### config.mk
export PLATFORM = ihp-sg13g2
export DESIGN_NAME = fetch_unit_v2
export DESIGN_NICKNAME = d
export VERILOG_FILES = /design/src/rtl/fetch_unit_v2.sv
export SDC_FILE = /design/constraint.sdc
export NUM_CORES = 1
export LEC_CHECK = 0
export BUFFER_PORTS_ARGS = -buffer_cell sg13g2_buf_2
export CORE_MARGIN = 35
export CORE_UTILIZATION = 43
export DETAILED_ROUTE_END_ITERATION = 10
export PLACE_DENSITY_LB_ADDON = 0.1
export SETUP_SLACK_MARGIN = 0.1
export SLEW_MARGIN = 20
export SYNTH_ARGS = -nofsm -noshare
export SYNTH_HDL_FRONTEND = slang
export SYNTH_SLANG_ARGS = --single-unit
### constraint.sdc
create_clock -name clk -period 1.8 [get_ports clk]
set_clock_uncertainty 0.2 [all_clocks]
set_input_delay 0.18 -clock clk [delete_from_list [all_inputs] [get_ports clk]]
set_output_delay 0.18 -clock clk [all_outputs]
set_load 0.02 [all_outputs]
### src/rtl/fetch_unit_v2.sv
// Instruction-fetch stage: owns the PC, drives an async-read instruction memory and
// registers decoded fields into IF/ID. Supports stall, redirect flush, LDM capture and one interrupt level.
module fetch_unit_v2 #(
  parameter int                ADDR_W       = 32,
  parameter logic [ADDR_W-1:0] PC_STEP      = ADDR_W'(1),
  parameter logic [ADDR_W-1:0] RESET_VECTOR = ADDR_W'(32'h20),
  parameter logic [ADDR_W-1:0] INT_VECTOR   = ADDR_W'(32'h0),
  parameter logic [4:0]        NOP_OPCODE   = 5'b00000
) (
  input  logic              clk,
  input  logic              reset,
  input  logic              enable,
  input  logic              branch_taken,
  input  logic [ADDR_W-1:0] branch_target,
  input  logic              ret_taken,
  input  logic [ADDR_W-1:0] ret_pc,
  input  logic              interrupt,
  input  logic              ldm_signal,
  output logic [ADDR_W-1:0] imem_addr,
  input  logic [15:0]       imem_rdata,
  output logic              ifid_valid,
  output logic [ADDR_W-1:0] ifid_pc_next,
  output logic [4:0]        ifid_opcode,
  output logic [2:0]        ifid_rs,
  output logic [2:0]        ifid_rd,
  output logic [4:0]        ifid_shamt,
  output logic [15:0]       ifid_imm,
  output logic              ifid_imm_valid,
  output logic              int_ack,
  output logic [ADDR_W-1:0] int_ret_pc
);

  typedef struct packed {
    logic              valid;
    logic [ADDR_W-1:0] pc_next;
    logic [4:0]        opcode;
    logic [2:0]        rs;
    logic [2:0]        rd;
    logic [4:0]        shamt;
  } ifid_t;

  typedef enum logic [2:0] {ACT_SEQ, ACT_STALL, ACT_RET, ACT_BR, ACT_LDM, ACT_INT} act_e;

  localparam ifid_t IFID_BUBBLE = '{valid: 1'b0, pc_next: '0, opcode: NOP_OPCODE,
                                    rs: '0, rd: '0, shamt: '0};

  logic [ADDR_W-1:0] r_pc;
  ifid_t             r_ifid;
  logic [15:0]       r_imm;
  logic              r_imm_valid;
  logic              r_int_ack;
  logic [ADDR_W-1:0] r_int_ret_pc;
  logic              r_int_pending;
  logic              r_in_isr;

  act_e              w_act;
  logic              w_pend;
  logic [ADDR_W-1:0] w_pc_inc;
  ifid_t             w_fetched;

  // A request arriving on the entry edge itself is used immediately (latch-and-use).
  assign w_pend   = r_int_pending | interrupt;
  assign w_pc_inc = r_pc + PC_STEP;

  // NOTE: every combinational output gets a default first so no path can infer a latch.
  always_comb begin
    w_act = ACT_SEQ;
    if (ret_taken)                  w_act = ACT_RET;
    else if (branch_taken)          w_act = ACT_BR;
    else if (!enable)               w_act = ACT_STALL;
    else if (ldm_signal)            w_act = ACT_LDM;
    else if (w_pend && !r_in_isr)   w_act = ACT_INT;
  end

  always_comb begin
    w_fetched = '{valid: 1'b1, pc_next: w_pc_inc, opcode: imem_rdata[15:11],
                  rs: imem_rdata[10:8], rd: imem_rdata[7:5], shamt: imem_rdata[4:0]};
  end

  // NOTE: sequential state uses non-blocking assignments so all registers update from pre-edge values.
  always_ff @(posedge clk) begin
    if (reset) begin
      r_pc          <= RESET_VECTOR;
      r_ifid        <= IFID_BUBBLE;
      r_imm         <= '0;
      r_imm_valid   <= 1'b0;
      r_int_ack     <= 1'b0;
      r_int_ret_pc  <= '0;
      r_int_pending <= 1'b0;
      r_in_isr      <= 1'b0;
    end else begin
      r_int_ack     <= 1'b0;
      r_int_pending <= w_pend;
      unique case (w_act)
        ACT_RET: begin
          r_pc        <= ret_pc;
          r_ifid      <= IFID_BUBBLE;
          r_imm_valid <= 1'b0;
          r_in_isr    <= 1'b0;
        end
        ACT_BR: begin
          r_pc        <= branch_target;
          r_ifid      <= IFID_BUBBLE;
          r_imm_valid <= 1'b0;
        end
        ACT_LDM: begin
          r_pc        <= w_pc_inc;
          r_ifid      <= IFID_BUBBLE;
          r_imm       <= imem_rdata;
          r_imm_valid <= 1'b1;
        end
        ACT_INT: begin
          // The word fetched at r_pc is dropped and re-fetched after the ISR returns.
          r_int_ret_pc  <= r_pc;
          r_pc          <= INT_VECTOR;
          r_ifid        <= IFID_BUBBLE;
          r_imm_valid   <= 1'b0;
          r_int_ack     <= 1'b1;
          r_int_pending <= 1'b0;
          r_in_isr      <= 1'b1;
        end
        ACT_STALL: begin
        end
        default: begin
          r_pc        <= w_pc_inc;
          r_ifid      <= w_fetched;
          r_imm_valid <= 1'b0;
        end
      endcase
    end
  end

  assign imem_addr      = r_pc;
  assign ifid_valid     = r_ifid.valid;
  assign ifid_pc_next   = r_ifid.pc_next;
  assign ifid_opcode    = r_ifid.opcode;
  assign ifid_rs        = r_ifid.rs;
  assign ifid_rd        = r_ifid.rd;
  assign ifid_shamt     = r_ifid.shamt;
  assign ifid_imm       = r_imm;
  assign ifid_imm_valid = r_imm_valid;
  assign int_ack        = r_int_ack;
  assign int_ret_pc     = r_int_ret_pc;

endmodule

==> Word level (Yosys, flattened, before mapping) <==
Index checks and enable logic that the tools add are counted.
{ "word_totals": {"regBits": 133, "latch_bits": 0, "ram_bits": 0, "rom_bits": 0, "input_bits": 87, "output_inout_bits": 131, "wordCells": 35, "memories": 0} }
{ "op_classes": {"add_sub_neg": 1, "n_mul": 0, "div": 0, "n_lt_le_gt_ge": 0, "eq_ne": 5, "shifts": 0, "n_mux": 10, "bitwise": 1, "reduce_logical": 5} }
{ "op_table": {"columns": ["cell", "count"], "rows": [
  ["case mux 32 bit (4 select lines)", 1],
  ["case mux 49 bit (2 select lines)", 1],
  ["adder 32 x 1 -> 32 bit, second input constant", 1],
  ["2-to-1 mux 3 bit", 5],
  ["== test 3 x 2 -> 1 bit, second input constant", 2],
  ["== test 3 bit, second input constant", 2],
  ["case mux 1 bit (2 select lines)", 2],
  ["OR reduction 4 bit", 1],
  ["== test 3 x 1 -> 1 bit, second input constant", 1],
  ["nonzero test 2 bit", 1],
  ["OR reduction 2 bit", 1],
  ["logical AND 1 bit", 1],
  ["zero test 1 bit", 1],
  ["2-to-1 mux 1 bit", 1],
  ["OR 1 bit", 1]
]} }

==> Logic depth before layout (Yosys ltp) <==
Gate-level depths: netlist of the first run.
{ "logic_depth": {"depth_word": 10, "depth_mapped": 9, "mapped_depth_nobuf": 5} }

==> Worst setup path before layout of the first run <==
No wires, ideal clock.
{ "synth_timing": {"path_type": "register to register", "startpoint": "register r_pc[2], in the netlist imem_addr[2]", "endpoint": "register r_pc[31], in the netlist imem_addr[31]", "setup_time_ns": 0.120, "t_arrival_ns": 1.297, "required_time_ns": 1.480, "setup_slack_ns": 0.183, "stages_incl_launch_ff": 9, "path_buffers": 3, "synth_period_minus_slack_ns": 1.617, "cell_sequence": "dfrbpq_1 buf_4 nand4_1 buf_4 nor4_2 buf_2 nand4_1 or4_1 nand3_1"} }
{ "synth_between": {"elab_chain_cells": 2} }
{ "synth_lines": {"columns": ["element", "line", "rtl"], "rows": [
  ["from (decl)", "47", "logic [ADDR_W-1:0] r_pc;"],
  ["from (signal assigned)", "96", "r_pc <= ret_pc;"],
  ["from (signal assigned)", "102", "r_pc <= branch_target;"],
  ["from (signal assigned)", "107", "r_pc <= w_pc_inc;"],
  ["adder 32 x 1 -> 32 bit", "63", "assign w_pc_inc = r_pc + PC_STEP;"],
  ["case mux 32 bit (4 select lines)", "94", "unique case (w_act)"]
]} }
Every way passes these cells.
A chain may end at the register's enable or synchronous reset.

==> Worst setup path after layout of the first run <==
{ "layout_timing": {"startpoint": "input ret_taken", "endpoint": "register r_pc[20], in the netlist imem_addr[20]"} }
{ "layout_between": {"elab_chain_cells": 3, "word_cells_on_any_way": 6, "cone_classes": "eq/ne (4); mux (2)"} }
{ "layout_lines": {"columns": ["element", "line", "rtl"], "rows": [
  ["from (decl)", "15", "input logic ret_taken,"],
  ["2-to-1 mux 3 bit (*)", "68", "if (ret_taken) w_act = ACT_RET;"],
  ["== test 3 x 1 -> 1 bit, or another cell as far along", "94", null],
  ["case mux 32 bit (4 select lines)", "94", null]
]} }
Mark *: on every way between the ends. The rest lies on a longest branch, timed or not.

==> results.yml, run 1 <==
clock_network:
  cts_tree: "built"
  htree_levels: 5
  insertion_delay_ns: 0.38
  tritoncts_num_sinks: 133
  cts.clk_slew.worst_paths_ns: 0.03
  cts_buffers: 49
  root_buffer: "buf_8"
  clk_path_buf_depth: 3
synthesis:
  synth_area_leaders: "dfrbpq_1 (51%), nand2_1 (9.2%), a21oi_1 (7.4%)"
  synthCells: 833
  yosysMostFrequentCell: "nand2_1"
  avgSynthCellArea_sq_um: 15.5
  synth-main-ff-cell: "dfrbpq_1"
  synth_seq_cells: 133
  netlist_top_cells_count: "nand2_1 (164), dfrbpq_1 (133), a21oi_1 (105)"
  synth_top_area_frac: 0.505
  yosysTopAreaCell: "dfrbpq_1"
  ys_seq_area_frac: 0.505
  yosysUniqueCellTypes: 32
  syn_area_sq_um: 12900
  yosysWarnings: 1
pwr:
  leakagePower_nw: 777
  power_density_nw_per_um2: 454
  ir_drop_uv: 12100
sta:
  finalSetupViolCount: 0
  period_minus_slack_ns: 1.66
  layout_setup_ws_ns: 0.141
  fmax_mhz: 603
  worstMarginPinSlew_ns: 0.403
  slew_violations: 0
  setup-tns-final_ns: 0
  slew_headroom: 0.839
  min_period_over_period: 0.922
  rsz0062_at_grt: "yes"
  whs_ns: 0.0142
  finalHoldViolCount: 0
  drv_fanout: 1
worst_setup_path:
  rrSetupSlack_ns: 0.16
  cp-end-kind: "flip-flop"
  worstReg2RegEnd: "ifid_pc_next[31]$_SDFFE_PP0N_"
  critPathMaxFanout: 8
  start_kind: "input pin"
  cp.required_ns: 1.84
  rr_startpoint: "imem_addr[13]$_SDFFE_PP0N_"
  cp-endpoint: "imem_addr[20]$_SDFFE_PP0N_"
  reg2reg_depth: 8
  crit_start: "ret_taken"
  path_class: "in2reg"
  arrival_ns: 1.70
place:
  placed_cell_area_sq_um: 15900
  dpl_worst_slack_ns: -0.00298
  port_buffers: 217
  gp_congestion: 0.562
  dp_hpwl_mm: 31.3
route:
  drt_iter0_drc: 414
  vias_per_cell: 5.55
  dr.pass1.iters: 4
  wl_metal2_mm: 20.4
  wl_metal3_mm: 17.8
  drc_errors: 0
  vias: 7521
  wl_mm: 39.7
  postRouteAntennaNets: 0
  wl_per_cell_um: 29.3
  wl_metal4_mm: 1.49
die:
  nWellTaps: 0
  start_util: 0.439
  die-area_sq_um: 59100
  die_h_um: 243
  rows: 45
  core_area_sq_um: 29400
  ios: 218
  die_width_um: 243
global_route:
  antenna_found_initial: 0
  grt_max_degree: 17
  grt_pass1_wl_mm: 57.4
  track_usage: 0.0868
  grt_overflow: 0
  first_global_vias: 7732
flow_run:
  drv_cap: 0
cells_and_area:
  areaGrowthSynthToFinish_pct: 47.0
  antenna_cells: 0
  postLayoutCellArea_sq_um: 19000
  final_nets: 1438
  fill_cells: 1542
  drive_above_1_share: 0.214
  fin_util: 0.645
run_status:
  status: "finished, violations left"
  violations: "max-fanout violations"
min_path:
  hold_start: "branch_target[30]"
  worstHoldPathType: "in2reg"
flip-flops by register name, indices dropped and copies added (netlist names):
register,count
int_ack,1
ifid_imm_valid,1
ifid_shamt,5
int_ret_pc,32
r_in_isr,1
imem_addr,32
r_int_pending,1
ifid_imm,16
ifid_pc_next,32
ifid_rs,3
ifid_rd,3
ifid_valid,1
ifid_opcode,5
critical path: stages:
cell,delay [ns]
buf_2,0.09
buf_1,0.17
buf_1,0.23
buf_1,0.20
buf_1,0.18
a21oi_1,0.10
dlygate4sd3_1,0.40
a221oi_1,0.15
layout by cell type, fill, tap and decap left out, drive strengths merged:
master	n
a21o	4
a21oi	105
a221oi	21
a22oi	29
and2	13
and3	5
and4	5
buf	387
dfrbpq	133
dlygate4sd3	88
inv	21
mux2	2
nand2	164
nand2b	8
nand3	25
nand3b	1
nand4	17
nor2	50
nor2b	8
nor3	19
nor4	7
o21ai	66
or2	5
or3	4
or4	3
tiehi	133
xnor2	22
xor2	9
power by group:
part	internal, mW	switching [mW]	total (mW)
logic	0.320	0.387	0.707
registers	4.10	0.0448	4.14
clock network	2.64	1.11	3.76
total	7.06	1.55	8.60
cell families after synthesis:
logic type / synth area share
other: 0.000563
DFF: 0.505
and+or+nand+nor: 0.216
AOI/OAI and AO/OA: 0.172
muxes: 0.00281
xor gates and xnor gates: 0.0349
buffers and inverters: 0.0678
per-layer routing:
layer   GRT usage  share of wire  up-vias
Metal4    0.00176          0.037       10
Metal5          0         0.0012        -
Metal3      0.142           0.45      209
Metal1          -              -     3877
Metal2      0.210           0.51     3425
final cells by class:
type	instances	area (sq um)	share of cell area
Sequential cell	133	6520	0.344
Clock inverter	5	27.2	0.00144
Inverter	16	87.1	0.00459
Multi-Input combinational cell	592	5530	0.291
Timing Repair Buffer	426	4330	0.229
Tie cell	133	965	0.0509
Clock buffer	49	1500	0.0793
worst min path at each step:
stage,to,slack (ns),cells past startpoint
floorplan,r_in_isr$_SDFFE_PP0P_,0.08,2
global route,imem_addr[23]$_SDFFE_PP0N_,0.0006,5
detailed placement,ifid_pc_next[9]$_SDFFE_PP0N_,0.08,2
finish,imem_addr[30]$_SDFFE_PP0N_,0.01,6
CTS,imem_addr[17]$_SDFFE_PP0N_,0.0006,5
global placement,ifid_pc_next[11]$_SDFFE_PP0N_,0.07,2
metrics by stage:
stage                     power (mW)  instances
final                           8.60       1354
after global routing            8.87       1354
after CTS                       8.62       1349
after detailed placement        4.74       1208
after global placement          4.74       1208
after floorplan                 4.51        965
what timing repair did:
action / 4_1_cts / 5_1_grt
hold buffers: 86 / 2
gates resized for setup: 0 / 9
setup buffers: 1 / 3
pin swaps: 1 / 6
endpoints found under the hold margin: 69 / 2
setup endpoints to repair: 7 / 25
(Power assumes the default switching activity.)
==> run 2: changes to the inputs <==
--- a/config.mk
+++ b/config.mk
@@ -8,6 +8,7 @@
 export BUFFER_PORTS_ARGS = -buffer_cell sg13g2_buf_2
 export CORE_MARGIN = 35
 export CORE_UTILIZATION = 43
+export CTS_BUF_LIST = sg13g2_buf_4
 export DETAILED_ROUTE_END_ITERATION = 10
 export PLACE_DENSITY_LB_ADDON = 0.1
 export SETUP_SLACK_MARGIN = 0.1
==> constraint.sdc (replaced) <==
create_clock -name clk -period 1.8 [get_ports clk]
set_clock_uncertainty 0.2 [all_clocks]
set_input_delay 0.18 -clock clk [delete_from_list [all_inputs] [get_ports clk]]
set_output_delay 0.18 -clock clk [all_outputs]
set_load 0.05 [all_outputs]
==> run 2 against run 1 <==
Compared with the run above:
- die area unchanged
- first-iteration DRC count grew 9.4%
- critical endpoint is now ifid_pc_next[4]$_SDFFE_PP0N_
- critical path type unchanged
- sequential power is essentially flat
- maximum frequency rose by 2.1%
- via count is 1.2% higher
- design area is 2.9% lower
- total power is 21% lower
- non-clock buffer count rose by 19
- clock power down 52%
- the run still ends with max-fanout violations unresolved
==> results.yml, run 2 (synthesis results as in run 1) <==
route:
  drc_errors: 0
  wl_per_cell_um: 29.6
  vias: 7612
  dr.pass1.iters: 5
  vias_per_cell: 5.54
  postRouteAntennaNets: 0
  wl_mm: 40.7
  drt_iter0_drc: 453
die:
  die-area_sq_um: 59100
  start_util: 0.439
  nWellTaps: 0
  die_h_um: 243
  die_width_um: 243
  rows: 45
  ios: 218
  core_area_sq_um: 29400
pwr:
  leakagePower_nw: 792
  power_density_nw_per_um2: 367
  ir_drop_uv: 9170
clock_network:
  clk_path_buf_depth: 3
  tritoncts_num_sinks: 133
  cts.clk_slew.worst_paths_ns: 0.04
  root_buffer: "buf_4"
  htree_levels: 5
  cts_tree: "built"
  insertion_delay_ns: 0.39
  cts_buffers: 49
place:
  gp_congestion: 0.559
  dp_hpwl_mm: 31.6
  dpl.cell_count: 1214
  port_buffers: 217
flow_run:
  drv_cap: 0
sta:
  worstMarginPinSlew_ns: 0.362
  slew_violations: 0
  min_period_over_period: 0.902
  whs_ns: 0.0366
  setup-tns-final_ns: 0
  fmax_mhz: 616
  finalHoldViolCount: 0
  period_minus_slack_ns: 1.62
  finalSetupViolCount: 0
  drv_fanout: 1
  rsz0062_at_grt: "yes"
  slew_headroom: 0.856
cells_and_area:
  fill_cells: 1576
  areaGrowthSynthToFinish_pct: 42.9
  final_nets: 1457
  final_cell_mix: "buf_2 (232), nand2_1 (163), tiehi (133)"
  seqCellArea_sq_um: 6530
  antenna_cells: 0
  layout_commonest_cell: "buf_2"
  fin_cells: 1374
  multi_input_area_sq_um: 5530
  drive_above_1_share: 0.223
min_path:
  hold_start: "ret_taken"
  worstHoldPathType: "in2reg"
worst_setup_path:
  cp.required_ns: 1.86
  cpMaxStageDelayCell: "dlygate4sd3_1"
  start_kind: "input pin"
  cp_slowest_stage_delay_ns: 0.36
  path_class: "in2reg"
  path_cells: "dlygate4sd3_1 > buf_2 > nor2_2 > nor4_1 > buf_2 > nor2b_1 > buf_2 > buf_1 > a22oi_1 > nor2_1"
  crit_start: "enable"
  arrival_ns: 1.68
  rr_startpoint: "imem_addr[9]$_SDFFE_PP0N_"
  critPathMaxFanout: 8
  critPathMostFrequentCell: "buf_2"
  cp-end-kind: "flip-flop"
global_route:
  grt_pass1_wl_mm: 58.8
  antenna_found_initial: 0
  first_global_vias: 7936
  grt_overflow: 0
  grt_max_degree: 17
  track_usage: 0.0894
run_status:
  status: "finished, violations left"
  violations: "max-fanout violations"
run 2: final timing paths:
check	end	slack, ns	depth (start not counted)
setup / recovery	ifid_pc_next[4]$_SDFFE_PP0N_	0.18	10
hold / removal	imem_addr[13]$_SDFFE_PP0N_	0.04	4
setup reg to reg	ifid_pc_next[25]$_SDFFE_PP0N_	0.19	8
hold reg to reg	ifid_pc_next[8]$_SDFFE_PP0N_	0.09	2
run 2: final cells by class:
type | instances | share of cell area
clock buffers | 49 | 0.0386
clock inverters | 6 | 0.00177
inverters | 16 | 0.00473
multi-input cells | 592 | 0.300
flip-flops and latches | 133 | 0.355
tie cells | 133 | 0.0524
repair buffers | 445 | 0.248
run 2: report_power, final:
part / switching [mW] / internal (mW) / total [mW]
Combinational: 0.473 / 0.334 / 0.807
Sequential: 0.0416 / 4.09 / 4.13
Clock: 0.821 / 1.00 / 1.82
Total: 1.34 / 5.42 / 6.76
run 2: stage by stage:
stage	setup slack (ns)	utilization	power, mW	area [sq um]
floorplan	0.126	-	4.59	13900
global placement	0.0917	0.544	4.82	16000
detailed placement	0.0730	0.544	4.83	16000
CTS	0.101	0.622	6.75	18300
global route	0.0841	0.627	6.99	18400
finish	0.176	0.627	6.76	18400
run 2: worst max-delay path: cells and delay by family:
| kind | cells | cell delay [ns] |
|---|---|---|
| buffers and inverters | 5 | 1.01 |
| AND/OR/NAND/NOR | 4 | 0.40 |
| AO/OA/AOI/OAI | 1 | 0.10 |
run 2: layer usage:
| layer | vias to the layer above | global-route usage | routed length, um |
|---|---|---|---|
| Metal1 | 3913 | - | - |
| Metal2 | 3486 | 0.219 | 21000 |
| Metal3 | 211 | 0.143 | 18000 |
| Metal4 | 2 | 0.00330 | 1700 |
| Metal5 | - | 0 | 28 |
run 2: what timing repair did:
| item | in CTS | in global routing |
|---|---|---|
| hold buffers | 93 | 0 |
| endpoints found under the setup margin | 1 | 81 |
| pin swaps | 1 | 7 |
| setup buffers | 1 | 11 |
| resized for setup | 0 | 16 |
| endpoints found under the hold margin | 73 | 0 |
==> run 3: changes to the inputs <==
--- a/config.mk
+++ b/config.mk
@@ -5,7 +5,9 @@
 export SDC_FILE = /design/constraint.sdc
 export NUM_CORES = 1
 export LEC_CHECK = 0
+export ABC_AREA = 1
 export BUFFER_PORTS_ARGS = -buffer_cell sg13g2_buf_2
+export CORE_ASPECT_RATIO = 1.75
 export CORE_MARGIN = 35
 export CORE_UTILIZATION = 43
 export CTS_BUF_LIST = sg13g2_buf_4
==> run 3 against run 2 <==
Compared with the run above:
- the flow finishes with violations (max-fanout violations, negative setup slack)
- design area fell by 7.0%
- global-route usage fell by 0.83 points
- clock power barely moved
- non-clock buffer count fell by 3
- critical endpoint is now imem_addr[27]$_SDFFE_PP0N_
- via count fell by 17%
- total power fell by 1.5%
- count of clock-buffer cells in the layout did not move
==> results.yml, run 3 <==
run_status:
  status: "finished, violations left"
  violations: "max-fanout violations, negative setup slack"
global_route:
  first_global_vias: 6595
  grt_max_degree: 17
  grt_overflow: 0
  track_usage: 0.0810
  grt_pass1_wl_mm: 48.8
  antenna_found_initial: 0
worst_setup_path:
  cp.required_ns: 1.84
  cp-end-kind: "flip-flop"
  rrSetupSlack_ns: -0.68
  reg2reg_depth: 18
  critPathMaxFanout: 3
  crit_family: "simple AND/OR/NAND/NOR gates"
  cp_slowest_stage_delay_ns: 0.19
  critPathMostFrequentCell: "nor3_2"
  arrival_ns: 2.52
  crit_buf_inv: 4
  cpMaxStageDelayCell: "dfrbpq_2"
  critical_path_depth: 18
  path_class: "reg2reg"
  path_cells: "nand2_2 > nor3_2 > nand4_1 > nor3_2 > nand4_1 > nor3_2 > nand4_1 > buf_2 > nor3_2 > nand4_1 > buf_2 > nor3_2 > nand3_1 > buf_4 > buf_8 > xnor2_1 > nand2_1 > a221oi_1"
  start_kind: "flip-flop"
sta:
  setup-tns-final_ns: -14.17
  slew_violations: 0
  layout_setup_ws_ns: -0.678
  min_period_over_period: 1.38
  rsz0062_at_grt: "yes"
  finalHoldViolCount: 0
  period_minus_slack_ns: 2.48
  fmax_mhz: 403
  drv_fanout: 1
  finalSetupViolCount: 35
  worstMarginPinSlew_ns: 0.243
  slew_headroom: 0.903
synthesis:
  yosysMostFrequentCell: "dfrbpq_1"
  synthCells: 648
  netlist_top_cells_count: "dfrbpq_1 (133), nand2_1 (129), a21oi_1 (61)"
  yosysWarnings: 1
  synth_top_area_frac: 0.585
  yosysTopAreaCell: "dfrbpq_1"
  avgSynthCellArea_sq_um: 17.2
  synth-main-ff-cell: "dfrbpq_1"
  synth_seq_cells: 133
  synth_area_leaders: "dfrbpq_1 (59%), nand2_1 (8.4%), a221oi_1 (7.4%)"
  yosysUniqueCellTypes: 24
  ys_seq_area_frac: 0.585
  syn_area_sq_um: 11100
cells_and_area:
  areaGrowthSynthToFinish_pct: 53.9
  fin_util: 0.679
  final_cell_mix: "buf_2 (232), tiehi (133), dfrbpq_1 (129)"
  drive_above_1_share: 0.273
  layout_commonest_cell: "buf_2"
  antenna_cells: 0
  final_nets: 1310
  fin_cells: 1228
clock_network:
  clk_path_buf_depth: 3
  cts.clk_slew.worst_paths_ns: 0.04
  htree_levels: 5
  insertion_delay_ns: 0.38
  root_buffer: "buf_4"
  tritoncts_num_sinks: 133
  cts_tree: "built"
  cts_buffers: 49
die:
  rows: 55
  core_area_sq_um: 25200
  start_util: 0.441
  nWellTaps: 0
  die_width_um: 192
  ios: 218
  die-area_sq_um: 54200
  die_h_um: 283
pwr:
  leakagePower_nw: 623
  p_int_mw: 5.41
  ir_drop_uv: 7220
  power_density_nw_per_um2: 389
  p_sw_mw: 1.25
  seq_power_share: 0.619
  switching_share: 0.188
  combPwrFrac: 0.112
  clockPowerShare: 0.269
place:
  port_buffers: 217
  dpl.cell_count: 1068
  gp_congestion: 0.583
  dpl_worst_slack_ns: -0.711
  dp_hpwl_mm: 26.8
route:
  dr.pass1.iters: 4
  drc_errors: 0
  wl_metal4_um: 835
  wl_mm: 33.8
  wl_metal3_mm: 15.9
  vias: 6335
  wl_per_cell_um: 27.5
  drt_iter0_drc: 292
  vias_per_cell: 5.16
  postRouteAntennaNets: 0
  wl_metal2_mm: 17.0
min_path:
  worstHoldPathType: "in2reg"
  hold_path_depth: 6
flow_run:
  drv_cap: 0
-- run 3: cell count changes after synthesis, moves of 18 or more --
cell and change:
a21oi_1 -44, nor2_1 -22, a221oi_1 +36, nand2_1 -35
inv_1 +40, nor3_1 -19, nand3_1 -19, buf_1 -18
-- run 3: final timing paths --
check                                                   end                         from
worst max register to register   imem_addr[27]$_SDFFE_PP0N_    imem_addr[1]$_SDFFE_PP0N_
worst min register to register  int_ret_pc[26]$_SDFFE_PP0P_  int_ret_pc[26]$_SDFFE_PP0P_
worst min-delay path                  r_in_isr$_SDFFE_PP0P_                 branch_taken
worst max-delay path             imem_addr[27]$_SDFFE_PP0N_    imem_addr[1]$_SDFFE_PP0N_
-- run 3: layer usage --
layer	global-route usage	vias up	part of all wire
Metal5	0	-	0
Metal2	0.193	2838	0.50
Metal1	-	3373	-
Metal3	0.136	124	0.47
Metal4	0	0	0.025
-- run 3: power by group through the flow --
stage / clock (mW) / combinational, mW / sequential [mW]
5_1_grt: 1.97 / 0.807 / 4.13
2_1_floorplan: 0 / 0.211 / 4.29
6_report: 1.79 / 0.745 / 4.13
4_1_cts: 1.82 / 0.734 / 4.12
3_3_place_gp: 0 / 0.590 / 4.17
3_5_place_dp: 0 / 0.591 / 4.17
-- run 3: final cells by class --
cell class,count,area (sq um)
clock buffers,49,711
multi-input cells,407,4040
flip-flops and latches,133,6520
repair buffers,442,4540
inverters,57,318
clock inverters,7,38.1
fillers,1237,8110
tie cells,133,965
-- run 3: timing repair --
action                                  CTS  global route
endpoints found under the hold margin    73             0
resized for setup                        16            29
cloned                                    0             0
setup buffers                            12             6
pin swaps                                12            15
hold buffers                             86             0
endpoints found under the setup margin   36            52
-- run 3: kinds of logic after synthesis --
| family | share of synthesized area |
|---|---|
| buf+inv | 0.0616 |
| other cells | 0.000652 |
| xor+xnor | 0.0248 |
| flops | 0.585 |
| compound gates | 0.193 |
| simple gates | 0.135 |
-- run 3: worst min-delay path, cell delays in order --
cell and delay [ns]:
buf_2 0.06, nor2_1 0.07, nand3b_1 0.08, nor2b_1 0.07, inv_1 0.05, a21oi_1 0.06
-- run 3: stage by stage --
step / cell area [sq um] / power [mW] / hold WS [ns]
global route: 17100 / 6.91 / 0.0575
floorplan: 12100 / 4.50 / 0.0688
detailed placement: 14600 / 4.76 / 0.0802
finish: 17100 / 6.66 / 0.0425
global placement: 14600 / 4.76 / 0.0761
CTS: 17000 / 6.68 / 0.0252
